### src/rtl/rect_pkg.sv
// Shared constants for the RECTANGLE-80 round datapath:
// round count, S-box table and round-controller FSM encodings.
package rect_pkg;

  localparam int NR_DEF      = 25;
  localparam int ROUND_W_DEF = 5;

  // Entry n sits at SBOX[n]; entry 15 is the leftmost nibble.
  localparam logic [15:0][3:0] SBOX =
    64'h24F8_D30B_97E1_AC56;

  typedef enum logic [1:0] {
    ST_IDLE   = 2'd0,
    ST_RUN    = 2'd1,
    ST_WHITEN = 2'd2
  } rect_state_e;

  function automatic logic [3:0] sbox_f(
    input logic [3:0] n
  );
    return SBOX[n];
  endfunction

endpackage

### src/rtl/sub_column_state.sv
// RECTANGLE SubColumn layer: 16 parallel 4-bit S-boxes, one per column.
// Ports: iv_s0..3 in rows, ov_s0..3 substituted rows (combinational).
module sub_column_state
  import rect_pkg::*;
(
  input  logic [15:0] iv_s0,
  input  logic [15:0] iv_s1,
  input  logic [15:0] iv_s2,
  input  logic [15:0] iv_s3,
  output logic [15:0] ov_s0,
  output logic [15:0] ov_s1,
  output logic [15:0] ov_s2,
  output logic [15:0] ov_s3
);

  logic [3:0] col;
  logic [3:0] sub;

  always_comb begin
    ov_s0 = '0;
    ov_s1 = '0;
    ov_s2 = '0;
    ov_s3 = '0;
    col   = '0;
    sub   = '0;
    for (int j = 0; j < 16; j++) begin
      // Column nibble takes row0 as its LSB.
      col = {iv_s3[j], iv_s2[j], iv_s1[j], iv_s0[j]};
      sub = sbox_f(col);
      ov_s0[j] = sub[0];
      ov_s1[j] = sub[1];
      ov_s2[j] = sub[2];
      ov_s3[j] = sub[3];
    end
  end

endmodule

### src/rtl/rect_subcol_round_ctrl.sv
// RECTANGLE-80 round state register, key add + SubColumn, final whitening.
// Ports: i_clk/i_rst, i_start, iv_pt*, iv_rk*, ov_round_idx, ov_sc* (to
// ShiftRow), iv_ps* (from ShiftRow), o_busy, o_done, ov_ct*.
// Macro RECT_BACK_TO_BACK_EN: accept i_start in WHITEN and go straight to RUN.
module rect_subcol_round_ctrl
  import rect_pkg::*;
#(
  parameter int NR      = NR_DEF,
  parameter int ROUND_W = ROUND_W_DEF
) (
  input  logic               i_clk,
  input  logic               i_rst,
  input  logic               i_start,
  input  logic [15:0]        iv_pt0,
  input  logic [15:0]        iv_pt1,
  input  logic [15:0]        iv_pt2,
  input  logic [15:0]        iv_pt3,
  input  logic [15:0]        iv_rk0,
  input  logic [15:0]        iv_rk1,
  input  logic [15:0]        iv_rk2,
  input  logic [15:0]        iv_rk3,
  output logic [ROUND_W-1:0] ov_round_idx,
  output logic [15:0]        ov_sc0,
  output logic [15:0]        ov_sc1,
  output logic [15:0]        ov_sc2,
  output logic [15:0]        ov_sc3,
  input  logic [15:0]        iv_ps0,
  input  logic [15:0]        iv_ps1,
  input  logic [15:0]        iv_ps2,
  input  logic [15:0]        iv_ps3,
  output logic               o_busy,
  output logic               o_done,
  output logic [15:0]        ov_ct0,
  output logic [15:0]        ov_ct1,
  output logic [15:0]        ov_ct2,
  output logic [15:0]        ov_ct3
);

  rect_state_e st_q, st_d;
  logic [3:0][15:0] s_q, s_d;
  logic [3:0][15:0] ct_q, ct_d;
  logic [ROUND_W-1:0] idx_q, idx_d;
  logic done_q, done_d;

  logic [3:0][15:0] pt, rk, ps, x;

  assign pt = {iv_pt3, iv_pt2, iv_pt1, iv_pt0};
  assign rk = {iv_rk3, iv_rk2, iv_rk1, iv_rk0};
  assign ps = {iv_ps3, iv_ps2, iv_ps1, iv_ps0};
  assign x  = s_q ^ rk;

  sub_column_state u_sc (
    .iv_s0 (x[0]),
    .iv_s1 (x[1]),
    .iv_s2 (x[2]),
    .iv_s3 (x[3]),
    .ov_s0 (ov_sc0),
    .ov_s1 (ov_sc1),
    .ov_s2 (ov_sc2),
    .ov_s3 (ov_sc3)
  );

  always_comb begin
    st_d   = st_q;
    s_d    = s_q;
    ct_d   = ct_q;
    idx_d  = idx_q;
    done_d = 1'b0;
    unique case (st_q)
      ST_IDLE: begin
        if (i_start) begin
          s_d   = pt;
          idx_d = '0;
          st_d  = ST_RUN;
        end
      end
      ST_RUN: begin
        s_d   = ps;
        idx_d = idx_q + ROUND_W'(1);
        if (idx_q == ROUND_W'(NR - 1)) begin
          st_d = ST_WHITEN;
        end
      end
      ST_WHITEN: begin
        ct_d   = x;
        done_d = 1'b1;
        idx_d  = '0;
        st_d   = ST_IDLE;
`ifdef RECT_BACK_TO_BACK_EN
        if (i_start) begin
          s_d  = pt;
          st_d = ST_RUN;
        end
`endif
      end
      default: st_d = ST_IDLE;
    endcase
  end

  always_ff @(posedge i_clk or posedge i_rst) begin
    if (i_rst) begin
      st_q   <= ST_IDLE;
      s_q    <= '0;
      ct_q   <= '0;
      idx_q  <= '0;
      done_q <= 1'b0;
    end else begin
      st_q   <= st_d;
      s_q    <= s_d;
      ct_q   <= ct_d;
      idx_q  <= idx_d;
      done_q <= done_d;
    end
  end

  assign ov_round_idx = idx_q;
  assign o_busy = (st_q == ST_RUN) || (st_q == ST_WHITEN);
  assign o_done = done_q;
  assign ov_ct0 = ct_q[0];
  assign ov_ct1 = ct_q[1];
  assign ov_ct2 = ct_q[2];
  assign ov_ct3 = ct_q[3];

endmodule

### config.mk
export PLATFORM = ihp-sg13g2
export DESIGN_NAME = rect_subcol_round_ctrl
export DESIGN_NICKNAME = d
export VERILOG_FILES = /design/src/rtl/rect_pkg.sv /design/src/rtl/sub_column_state.sv /design/src/rtl/rect_subcol_round_ctrl.sv
export SDC_FILE = /design/constraint.sdc
export NUM_CORES = 1
export LEC_CHECK = 0
export BUFFER_PORTS_ARGS = -buffer_cell sg13g2_buf_1
export CAP_MARGIN = 20
export CORE_MARGIN = 22
export CORE_UTILIZATION = 52
export DETAILED_ROUTE_END_ITERATION = 8
export HOLD_SLACK_MARGIN = 0.12
export PLACE_DENSITY = 0.83
export SETUP_SLACK_MARGIN = 0.5
export SYNTH_ARGS = -nofsm -noshare
export SYNTH_HDL_FRONTEND = slang
export SYNTH_HIERARCHICAL = 1
export SYNTH_SLANG_ARGS = --single-unit
export TNS_END_PERCENT = 50
### constraint.sdc
create_clock -name i_clk -period 3.58 [get_ports i_clk]
set_input_delay 0.358 -clock i_clk [delete_from_list [all_inputs] [get_ports i_clk]]
set_output_delay 0.358 -clock i_clk [all_outputs]
set_load 0.01 [all_outputs]
# Word level (Yosys, flattened, before mapping)
# Memories as Yosys holds them, arrays and structs flattened.
# Cells that the tools add are included.
[totals]
reg_bits = 136
rom_bits = 1024
output_inout_bits = 135
word_cells = 81
mem_count = 16
[memory_table]
columns = ["memory", "depth", "word_bits", "rd", "rd_clocked_by_memory_dff", "wr", "line", "rtl"]
rows = [
  ["(name not given)", 16, 4, 1, 0, 0, "rect_pkg.sv:21", "return SBOX[n];"],
  ["(name not given)", 16, 4, 1, 0, 0, "rect_pkg.sv:21", ""],
  ["(name not given)", 16, 4, 1, 0, 0, "rect_pkg.sv:21", ""],
  ["(name not given)", 16, 4, 1, 0, 0, "rect_pkg.sv:21", ""],
  ["(name not given)", 16, 4, 1, 0, 0, "rect_pkg.sv:21", ""],
  ["(name not given)", 16, 4, 1, 0, 0, "rect_pkg.sv:21", ""],
  ["+10 memories", "--", "--", "--", "--", "--", "--", ""],
]
[classes]
addsub = 1
order_cmp = 16
eq_ne = 5
muxes = 24
bitwise_logic = 1
reduce_logical = 7
[ops]
columns = ["op", "n"]
rows = [
  ["64-bit case mux with 2 select lines", 1],
  ["4-bit by 5-bit less-than comparator with 1-bit output, second input constant", 16],
  ["4-bit two-way mux", 16],
  ["64-bit two-way mux", 1],
  ["64-bit XOR", 1],
  ["5-bit case mux with 3 select lines", 1],
  ["2-bit AND reduction", 3],
  ["5-bit by 1-bit adder with 5-bit output, second input constant", 1],
  ["5-bit equality test, second input constant", 1],
  ["5-bit two-way mux", 1],
  ["2-bit two-way mux", 2],
  ["2-bit != test, second input constant", 2],
  ["2-bit case mux with 2 select lines", 1],
  ["3-bit nonzero test", 1],
  ["2-bit by 1-bit equality test with 1-bit output, second input constant", 1],
  ["2-bit equality test, second input constant", 1],
  ["2-bit logical NOT", 1],
  ["2-bit nonzero test", 1],
  ["1-bit logical OR", 1],
  ["1-bit two-way mux", 1],
]

# Depth between registers and ports, before layout
# Gate-level depths: netlist of run 1.
[logic_depth]
ltp_word = 3
depth_mapped = 6

# Modules after synthesis
# The synthesis of run 1 kept the hierarchy.
[by_module_without_submodules]
columns = ["mod", "instances", "cells_per_inst", "area_each_um2"]
rows = [
  ["rect_subcol_round_ctrl", 1, 458, 12087.5],
  ["sub_column_state", 1, 274, 2922.0],
]

# Worst setup path after synthesis of run 1
# No wires, ideal clock.
[synth_path]
path_type = "input port to output port"
start = "input iv_rk2[0]"
end = "output ov_sc2[0]"
arrival_time_ns = 0.945
required_time_ns = 3.222
path_slack_ns = 2.277
cell_stages = 4
n_path_buf = 0
cell_sequence = "xor2_1 -> nand2b_2 -> a21oi_1 -> nor3_2"
[synth_between]
elab_chain_cells = 3
[synth_lines]
columns = ["item", "line", "rtl"]
rows = [
  ["from (decl)", "rect_subcol_round_ctrl.sv:20", "input logic [15:0] iv_rk2,"],
  ["64-bit XOR", "rect_subcol_round_ctrl.sv:50", "assign x = s_q ^ rk;"],
  ["memory 16 x 4 bit", "--", ""],
  ["4-bit two-way mux (not written as such)", "rect_pkg.sv:21", ""],
  ["to (decl)", "rect_subcol_round_ctrl.sv:25", "output logic [15:0] ov_sc2,"],
]
# Every way passes these cells. The select of a mux whose other input is x is not followed.

# Worst setup path in the final report of run 1
[layout_path]
start = "register st_q[0]"
end = "output o_busy"
[layout_between]
elab_chain_cells = 2
[layout_lines]
columns = ["item", "line", "rtl"]
rows = [
  ["from (decl)", "rect_subcol_round_ctrl.sv:39", "rect_state_e st_q, st_d;"],
  ["from (signal assigned)", "rect_subcol_round_ctrl.sv:108", "st_q <= st_d;"],
  ["2-bit by 1-bit equality test with 1-bit output / 2-bit equality test (equally long branches)", "rect_subcol_round_ctrl.sv:117", "assign o_busy = (st_q == ST_RUN) || (st_q == ST_WHITEN);"],
  ["1-bit logical OR (*)", "rect_subcol_round_ctrl.sv:117", ""],
  ["to (decl)", "rect_subcol_round_ctrl.sv:31", "output logic o_busy,"],
]
# Mark *: on every way between the ends. The rest lies on a longest branch, timed or not.

==> results of run 1 <==
==> final cells by class <==
class,instances,area (um^2)
Sequential cell,136,6662
Inverter,31,168.7
Timing Repair Buffer,381,2767
Multi-Input combinational cell,538,7555
Clock inverter,8,43.55
Fill cell,1326,9480
Clock buffer,49,1504
==> how the worst max path moves through the flow <==
stage / startpoint / end / slack [ns] / depth (start not counted)
floorplan: i_rst / o_done / 0.69 / 1
global placement: i_rst / ov_ct0[15] / 1.94 / 6
detailed placement: i_rst / ov_ct0[15] / 1.89 / 6
CTS: st_q[0] / o_busy / 1.75 / 4
global route: st_q[0] / o_busy / 1.68 / 4
finish: st_q[0] / o_busy / 1.80 / 4
==> worst max-delay path: stages, from the launching register on <==
cell and delay (ns):
dfrbpq_1 0.24, nor2b_1 0.35, buf_1 0.25, nand2b_1 0.11, buf_1 0.10
==> cell usage after synthesis, types with 13 or more instances <==
master,n
buf_8,13
nor2_1,21
a22oi_1,27
xor2_1,78
a21oi_1,18
xnor2_1,61
nand2_1,32
nand2b_1,20
and2_1,15
a221oi_1,13
nor2b_1,21
mux2_1,199
dfrbpq_1,136
inv_1,31
==> logic make-up (layout without fill, tap and decap cells) <==
group                     after synthesis  in the layout  share of synthesized area, %
muxes                                 200            200                         24.19
xor gates and xnor gates              139            139                         13.44
DFF                                   136            136                         44.39
and+or+nand+nor                       134            134                         7.978
AOI/OAI and AO/OA                      65             65                         4.720
buffers and inverters                  58            469                         5.283
==> stage by stage <==
stage               setup slack, ns  instances  utilization [%]  power [mW]  cell area [um^2]
finish                        1.798       1143            66.36       9.103             18700
detailed placement            1.886       1086            60.87       7.257             17150
CTS                           1.747       1143            66.36       9.172             18700
global placement              1.937       1086            60.87       7.148             17150
global route                  1.682       1143            66.36       9.630             18700
floorplan                    0.6917        732                -       6.096             15010
==> per-layer routing <==
layer	GRT usage, %	vias up	wire length [um]
Metal1	-	3459	-
Metal2	25.07	2951	18700
Metal3	15.63	117	15190
Metal4	0.4118	0	1001
Metal5	0	-	0
==> power breakdown <==
| group | internal, mW | switching [mW] |
|---|---|---|
| Sequential | 2.98 | 0.281 |
| Combinational | 1.87 | 2.09 |
| Clock | 1.33 | 0.546 |
| Total | 6.18 | 2.92 |
==> state kept, by name, summed over array words and instances (netlist names) <==
name,cells
ov_ct3,16
s_q,64
ov_round_idx,5
ov_ct1,16
ov_ct0,16
ov_ct2,16
st_q,2
o_done,1
==> impl_results.md, run 1 <==
* FF+latch count, synth at 136
* First-pass GRT wire length at 50,980 um
* Hold Fails Final Rpt at 0
* Grt ovf at 0
* Worst slew pin tran at 0.4067 ns
* Routed Antenna Nets at 0
* Via/cell ratio at 5.710
* CTS max path bufs at 3
* Worst-path clk slew at 0.03 ns
* Area Growth Syn to Fin at 24.59%
* Crit path time final at 1.782 ns
* Clk sinks at 136
* Clk_skew at 0.008341 ns
* Starting DRT DRC Count at 321
* Final WL at 34,890 um
* Max-fanout violation count at 1
* Post-CTS Setup Bufs at 0
* Most frequent cells in the layout: 380 x buf_1, 199 x mux2_1, 136 x dfrbpq_1
* Maxcap violations at 0
* Fraction of layout cells with a size suffix above 1 at 5.249%
* Die Area at 0.04575 mm^2
* Failing checks: max-fanout violations
* Register area share after synthesis at 44.39%
* Tap Cells at 0
* Gr usage total at 9.998%
* Unrepaired setup endpoints after global routing: false
* Area leader, netlist: dfrbpq_1
* Worst Hold Slack at 0.2677 ns
* Required @ worst endpoint at 3.22 ns
* LEAKAGE at 735.4 nW
* Main flop type after synthesis: dfrbpq_1
* Cell Rows at 44
* WL per Instance at 30.52 um
* Most common cell after layout, fill and taps aside: buf_1
* Die X at 213.9 um
* DR pass1 iterations at 4
* Worst setup EP type: output pin
* Crit Path Class: register to output pin
* Initial core utilization at 53.26%
* CTS tree: built
* Reg2reg setup slack at 1.91 ns
* Worst hold start: i_start
* Dpl hpwl at 28,710 um
* CTS resizes at 0
* WHS Endpoint: ov_round_idx[3]
* PD cells at 486.7 mW/mm^2
* R2r worst-path depth at 5
* Status: complete, but fails checks
* ANT cells at 0
* CTS root buf: buf_8
* Fin. max-slew vios at 0
* DRC at 0
* Hold Path Stages at 4
* Hold Crit Class: input pin to register
* CP arrival at 1.42 ns
* Critical R2R Capture: ov_ct1[12]
* Final Cycle Share at 49.78%
* Max rail drop VDD at 0.004566 V
* Routed vias at 6,527
* CP max FO at 8
* Syn nets at 927
* Max_slew headroom at 83.78%
* Synth top area cells: dfrbpq_1 44%, mux2_1 24%, xor2_1 7.5%
* Clock latency on the worst-skew pair at 0.37 ns
* Number of buffers inserted by hold repair at cts at 0
* H-tree depth at 5
* Nets@finish at 1,332
* Initial antenna violation count at 0
* Max Fclk at 561.1 MHz
* I/O pin cnt at 330
* Post-synthesis cell type count at 31
* GPL Wtd Cong at 0.6124
* Top-area cell type share of the netlist area at 44.39%
* Reg-to-Reg Start: st_q[0]
* Die height at 213.9 um
* Total CTS buffers at 49
* Startpoint type of the worst setup path: register
* Mapped Area at 0.01501 mm^2
* Syn_area_per_cell at 20.51 um^2
* Synth Warn # at 4
* Synth Instances at 732
* Final setup fails at 0
* Largest net degree at the start of global routing at 17
* Number of global-route vias before repair at 6,795
* Port buffer count at 329
* Setup_tns at 0 ns
* Core area at 0.02818 mm^2
Power figures use the tool's default switching activity.
==> run 2, diff against run 1 <==
--- a/config.mk
+++ b/config.mk
@@ -5,10 +5,11 @@
 export SDC_FILE = /design/constraint.sdc
 export NUM_CORES = 1
 export LEC_CHECK = 0
+export ABC_AREA = 1
 export BUFFER_PORTS_ARGS = -buffer_cell sg13g2_buf_1
 export CAP_MARGIN = 20
 export CORE_MARGIN = 22
-export CORE_UTILIZATION = 52
+export CORE_UTILIZATION = 53
 export DETAILED_ROUTE_END_ITERATION = 8
 export HOLD_SLACK_MARGIN = 0.12
 export PLACE_DENSITY = 0.83
==> constraint.sdc (replaced) <==
create_clock -name i_clk -period 1.7 [get_ports i_clk]
set_input_delay 0.17 -clock i_clk [delete_from_list [all_inputs] [get_ports i_clk]]
set_output_delay 0.17 -clock i_clk [all_outputs]
set_load 0.01 [all_outputs]
==> impl_results.md, run 2 <==
* Status: complete, but fails checks
* Failing checks: max-fanout violations
* Crit-path most repeated cell: xnor2_1
* Final non-filler cell total at 1,737 (+52%)
* First-pass GRT wire length at 82,140 um (+61%)
* FF+latch count, synth at 136 (unchanged)
* Syn_area_per_cell at 16.82 um^2 (-18%)
* Synth Warn # at 4 (unchanged)
* Initial core utilization at 54.46% (+1.2 points)
* Pre-CTS setup slack at 0.3566 ns (-1.529 ns)
* Reg area at 0.006764 mm^2 (+1.5%)
* Syn nets at 1,152 (+24%)
* PD cells at 1024 mW/mm^2 (+110%)
* Metal3 wire length at 22,340 um (+47%)
* LEAKAGE at 586.1 nW (-20%)
* Hold Crit Class: input pin to register
* Fill cell count at 945 (-29%)
* Routed Antenna Nets at 0 (unchanged)
* WL Metal4 at 9525 um (+850%)
* Setup_tns at 0 ns (unchanged)
* DRC at 0 (unchanged)
* Crit path time final at 1.509 ns
* Synth Instances at 957 (+31%)
* ANT cells at 0 (unchanged)
* Max Fclk at 662.8 MHz
* Comb pwr share at 54.1% (+11 points)
* Tap Cells at 0 (unchanged)
* Crit Path Class: register to output pin
* Gr usage total at 15.60% (+5.6 points)
* Worst hold start: i_start
* Hold Fails Final Rpt at 0 (unchanged)
* Register area share after synthesis at 41.39% (-3.0 points)
* Initial antenna violation count at 0 (unchanged)
* Cell Rows at 45 (+2.3%)
* Startpoint type of the worst setup path: register
* CP delay by family, top: XOR/XNOR gates
* Via/cell ratio at 6.401 (+12%)
* Worst-path clk slew at 0.03 ns (about the same)
* I/O pin cnt at 330 (unchanged)
* Most common cell after layout, fill and taps aside: buf_1
* Final WL at 62,470 um (+79%)
* DR pass1 iterations at 5 (+1)
* Max_slew headroom at 87.92% (+4.1 points)
* Clk pwr share at 16.5% (-4.1 points)
* Required @ worst endpoint at 1.53 ns (-1.69 ns)
* Inst Count DP at 1,340 (+23%)
* Worst slew pin tran at 0.3028 ns (-0.1040 ns)
* Metal2 wire length at 30,390 um (+63%)
* Synth top area cells: dfrbpq_1 41%, a21oi_2 12%, nand2_1 8.3%
* Max-fanout violation count at 1 (unchanged)
* Switching Power at 9.790 mW (+240%)
* Routed vias at 11,120 (+70%)
* Count leader, synth: nand2_1
* CP max FO at 5 (-3)
* Post-route setup slack at 0.1912 ns (-1.607 ns)
* CTS max path bufs at 3 (unchanged)
* Worst setup EP type: output pin
* Area Growth Syn to Fin at 53.19%
* Maxcap violations at 0 (unchanged)
* Top post-synthesis cells by count: 183 x nand2_1, 136 x dfrbpq_1, 133 x a21oi_2, 100 x nor2_1, 67 x xor2_1
* Core area at 0.02956 mm^2 (+4.9%)
* Crit-path cells: xor2_1 > buf_4 > buf_1 > xnor2_1 > xnor2_1 > buf_2
* Internal power at 15.46 mW (+150%)
* Final setup fails at 0 (unchanged)
* Total power at 25.25 mW (+180%)
* CP arrival at 1.34 ns (-0.08 ns)
* Buf+Inv Stages, Crit Path at 3 (+1)
* Most flop-heavy register: s_q
* Reg-to-Reg Start: s_q[55]
* Unrepaired setup endpoints after global routing: true
* Total CTS buffers at 49 (unchanged)
* Max rail drop VDD at 0.02106 V (+360%)
* Switching share of power at 38.78% (+6.7 points)
* Die Area at 0.04764 mm^2 (+4.1%)
* Largest stage delay, worst path at 0.19 ns (-0.16 ns)
* Setup crit start: s_q[36]
* Post-synthesis cell type count at 23 (-26%)
* Largest net degree at the start of global routing at 17 (unchanged)
* CTS root buf: buf_8
* Slowest stage cell, crit path: dfrbpq_2
* Die height at 218.3 um (+2.0%)
* H-tree depth at 5 (unchanged)
* Die X at 218.3 um (+2.0%)
* Number of global-route vias before repair at 10,010 (+47%)
* WL per Instance at 35.97 um (+18%)
* Fraction of layout cells with a size suffix above 1 at 29.94% (+25 points)
* Seq pwr share at 29.4% (-6.4 points)
* Starting DRT DRC Count at 1,209 (+280%)
* Main flop type after synthesis: dfrbpq_1
* Nets@finish at 1,926 (+45%)
* Final Cycle Share at 88.76%
* Area leader, netlist: dfrbpq_1
* Most frequent cells in the layout: 465 x buf_1, 163 x nand2_1, 144 x a21oi_2
* Dpl hpwl at 33,760 um (+18%)
* Top-area cell type share of the netlist area at 41.39% (-3.0 points)
* Port buffer count at 329 (unchanged)
* Clk_skew at 0.01066 ns (+0.002320 ns)
* Clock latency on the worst-skew pair at 0.38 ns (about the same)
* Max reg flops at 64 (unchanged)
* Mapped Area at 0.01610 mm^2 (+7.2%)
* Clk sinks at 136 (unchanged)
* Post-layout util at 83.43% (+17 points)
* Grt ovf at 0 (unchanged)
* GPL Wtd Cong at 0.6161 (+0.60%)
* Multi-input logic area at 0.008199 mm^2 (+8.5%)
* CTS tree: built
* Fin. max-slew vios at 0 (unchanged)
## run 2: cell type report
cell class                 count  area share (%)
multi-input combinational    712           33.25
timing repair buffer         760           30.17
sequential                   136           27.43
clock buffer                  49           6.100
inverter                      72           2.870
clock inverter                 8          0.1766
## run 2: kinds of logic after synthesis
logic type | count (synthesis) | synth area share [%]
AND/OR/NAND/NOR | 355 | 17.05
AO/OA/AOI/OAI | 162 | 13.63
flip-flops | 136 | 41.39
XOR/XNOR | 131 | 11.81
buffers and inverters | 109 | 8.904
multiplexers | 64 | 7.214
## run 2: stage by stage
stage | hold slack (ns) | instance area, um^2
after global routing | 0.1554 | 24660
after detailed placement | 0.3070 | 18310
after global placement | 0.3035 | 18310
after floorplan | 0.2806 | 16100
final | 0.1608 | 24660
after CTS | 0.1276 | 24040
## run 2: worst paths after layout
check / end / slack [ns] / cells after the start
max in group asynchronous: ov_ct1[3] / 1.04 / 4
setup / recovery: ov_sc0[4] / 0.19 / 6
hold / removal: st_q[1] / 0.16 / 5
min in group asynchronous: ov_ct0[13] / 0.17 / 3
hold reg to reg: ov_ct0[5] / 0.31 / 1
setup reg to reg: ov_ct3[7] / 0.27 / 14
## run 2: worst reg2reg max path, delay by kind of cell (launching register included)
| family | cells | stage delay [ns] |
|---|---|---|
| xor+xnor | 1 | 0.15 |
| buf+inv | 12 | 0.88 |
| flops | 1 | 0.19 |
| mux | 1 | 0.08 |
## run 2: what timing repair did
| action | CTS | global route |
|---|---|---|
| hold buffers | 129 | 0 |
| setup endpoints to repair | 116 | 141 |
| pin swaps | 104 | 64 |
| endpoints found under the hold margin | 65 | 0 |
| setup buffers | 166 | 45 |
| resized for setup | 157 | 83 |
## run 2: metal layers
layer	share of wire, %	global-route usage [%]
Metal2	49	42.14
Metal3	36	19.69
Metal4	15	3.646
Metal5	0.35	0
## run 2: power by group through the flow
stage | combinational [mW] | sequential, mW | clock, mW
final | 13.7 | 7.43 | 4.15
after global routing | 14.5 | 7.51 | 4.31
after CTS | 11.8 | 7.26 | 4.00
after detailed placement | 9.41 | 7.22 | 0
after global placement | 9.12 | 7.17 | 0
after floorplan | 6.70 | 7.17 | 0
==> run 3, diff against run 2 <==
--- a/config.mk
+++ b/config.mk
@@ -11,6 +11,7 @@
 export CORE_MARGIN = 22
 export CORE_UTILIZATION = 53
 export DETAILED_ROUTE_END_ITERATION = 8
+export GPL_TIMING_DRIVEN = 0
 export HOLD_SLACK_MARGIN = 0.12
 export PLACE_DENSITY = 0.83
 export SETUP_SLACK_MARGIN = 0.5
==> constraint.sdc (replaced) <==
create_clock -name i_clk -period 1.5 [get_ports i_clk]
set_input_delay 0.15 -clock i_clk [delete_from_list [all_inputs] [get_ports i_clk]]
set_output_delay 0.15 -clock i_clk [all_outputs]
set_load 0.01 [all_outputs]
==> impl_results.md, run 3 (synthesis results as in run 2) <==
* Status: complete, but fails checks
* Failing checks: max-fanout violations, negative setup slack
* Initial core utilization at 54.46% (unchanged)
* Clock latency on the worst-skew pair at 0.38 ns (about the same)
* Final Cycle Share at 101.5%
* R2r worst-path depth at 13 (-1)
* WL Metal4 at 13,540 um (+42%)
* CP arrival at 1.37 ns (+0.03 ns)
* Cell Rows at 45 (unchanged)
* Fraction of layout cells with a size suffix above 1 at 36.40% (+6.5 points)
* LEAKAGE at 509.9 nW (-13%)
* Via/cell ratio at 6.822 (+6.6%)
* Max rail drop VDD at 0.02090 V (-0.78%)
* Worst hold start: iv_rk2[6]
* Placed cell area at 0.01890 mm^2 (+3.2%)
* Most frequent cells in the layout: 422 x buf_1, 150 x nand2_1, 145 x a21oi_2
* Final setup fails at 4 (+4)
* Critical R2R Capture: ov_ct1[11]
* Reg-to-Reg Start: s_q[27]
* CP max FO at 5 (unchanged)
* Most flop-heavy register: s_q
* I/O pin cnt at 330 (unchanged)
* GPL Wtd Cong at 0.6142 (-0.31%)
* Maxcap violations at 0 (unchanged)
* CTS root buf: buf_8
* Area Growth Syn to Fin at 71.40%
* Dpl hpwl at 39,650 um (+17%)
* Most common cell after layout, fill and taps aside: buf_1
* WL per Instance at 42.82 um (+19%)
* Required @ worst endpoint at 1.35 ns (-0.18 ns)
* First-pass GRT wire length at 88,940 um (+8.3%)
* Max reg flops at 64 (unchanged)
* Metal3 wire length at 27,650 um (+24%)
* Crit Path Class: register to output pin
* CTS tree: built
* Worst slew pin tran at 0.3241 ns (+0.02129 ns)
* Nets@finish at 1,969 (+2.2%)
* Number of buffers inserted by hold repair at cts at 131 (+1.6%)
* Startpoint type of the worst setup path: register
* DRC at 0 (unchanged)
* Switching share of power at 38.47% (-0.30 points)
* Final WL at 76,220 um (+22%)
* Max_slew headroom at 87.08% (-0.85 points)
* DR pass1 iterations at 5 (unchanged)
* ANT cells at 0 (unchanged)
* Core area at 0.02956 mm^2 (unchanged)
* Worst setup EP type: output pin
* Metal2 wire length at 34,840 um (+15%)
* Crit path time final at 1.523 ns
* Hold Fails Final Rpt at 0 (unchanged)
* Gr usage total at 17.39% (+1.8 points)
* Hold Crit Class: input pin to register
* Fin. max-slew vios at 0 (unchanged)
* Tap Cells at 0 (unchanged)
* Routed Antenna Nets at 0 (unchanged)
* Die X at 218.3 um (unchanged)
* Number of global-route vias before repair at 10,100 (+0.90%)
* Max-fanout violation count at 1 (unchanged)
* Die height at 218.3 um (unchanged)
* Max Fclk at 656.7 MHz
* Post-layout util at 93.35% (+9.9 points)
* Grt ovf at 0 (unchanged)
* H-tree depth at 5 (unchanged)
* Largest net degree at the start of global routing at 17 (unchanged)
* PD cells at 1191 mW/mm^2 (+16%)
* Port buffer count at 329 (unchanged)
* Post-route setup slack at -0.02287 ns (-0.2140 ns)
* Seq pwr share at 25.8% (-3.6 points)
* Comb pwr share at 59.6% (+5.5 points)
* Worst-path clk slew at 0.03 ns (about the same)
* Hold Path Stages at 4 (-1)
* CTS max path bufs at 3 (unchanged)
* Starting DRT DRC Count at 1,315 (+8.8%)
* Initial antenna violation count at 0 (unchanged)
* Clk pwr share at 14.6% (-1.9 points)
* Switching Power at 12.64 mW (+29%)
* Internal power at 20.22 mW (+31%)
* Reg2reg setup slack at 0.13 ns (-0.14 ns)
* Routed vias at 12,140 (+9.2%)
* Unrepaired setup endpoints after global routing: true
* Clk sinks at 136 (unchanged)
* WHS Endpoint: ov_ct2[6]
* Die Area at 0.04764 mm^2 (unchanged)
* Clk_skew at 0.009140 ns (-0.001522 ns)
* Fin area at 0.02759 mm^2 (+12%)
* Total CTS buffers at 49 (unchanged)
[run 3: critical path: stages (launching register included)]
cell and delay (ns):
dfrbpq_2 0.20, xor2_1 0.23, buf_4 0.19, nand3_1 0.11
nand2_2 0.06, nand2_2 0.06, nand2_1 0.04, buf_1 0.10
[run 3: final cells by class]
class	count	area, um^2
Buffer	37	1147
Clock buffer	49	1504
Clock inverter	8	43.55
Fill cell	644	1965
Inverter	72	649.6
Multi-Input combinational cell	712	8357
Sequential cell	136	6770
Timing Repair Buffer	766	9121
[run 3: how the worst max path moves through the flow]
stage | start | endpoint | slack [ns] | cells after the start
after global routing | s_q[26] | ov_sc2[10] | -0.1 | 7
after CTS | s_q[45] | ov_sc3[13] | 0.16 | 7
after detailed placement | st_q[0] | s_q[39] | -0.30 | 9
after global placement | i_rst | ov_ct1[7] | 0.13 | 2
after floorplan | i_rst | o_done | 0.55 | 1
final | s_q[54] | ov_sc2[6] | -0.02 | 7
[run 3: power groups by stage]
stage	clock network [mW]	logic (mW)	registers [mW]
after global routing	4.90	20.4	8.56
after detailed placement	0	11.8	8.14
after CTS	4.57	14.8	8.17
after floorplan	0	7.60	8.12
after global placement	0	11.1	8.10
final	4.79	19.6	8.49
[run 3: timing repair]
item,CTS,global route
setup buffers,148,101
hold endpoints to repair,71,1
cloned,0,0
resized for setup,173,285
pin swaps,65,178
endpoints found under the setup margin,193,191
[run 3: routing by layer]
| metal | global-route usage [%] | vias up | part of all wire (%) |
|---|---|---|---|
| Metal1 | - | 4868 | - |
| Metal5 | 0 | - | 0.25 |
| Metal4 | 4.472 | 39 | 18 |
| Metal2 | 44.92 | 5861 | 46 |
| Metal3 | 23.22 | 1376 | 36 |
[run 3: through the flow]
| step | worst slack [ns] | cells | hold slack (ns) | total power [mW] | setup TNS (ns) |
|---|---|---|---|---|---|
| 6_report | -0.02287 | 1780 | 0.1261 | 32.86 | -0.05045 |
| 2_1_floorplan | 0.5506 | 957 | 0.2606 | 15.72 | 0 |
| 3_5_place_dp | -0.3002 | 1343 | 0.3064 | 19.93 | -20.07 |
| 3_3_place_gp | 0.1315 | 1286 | 0.3046 | 19.23 | 0 |
| 5_1_grt | -0.09509 | 1780 | 0.1184 | 33.84 | -0.2665 |
| 4_1_cts | 0.1609 | 1679 | 0.1145 | 27.59 | 0 |
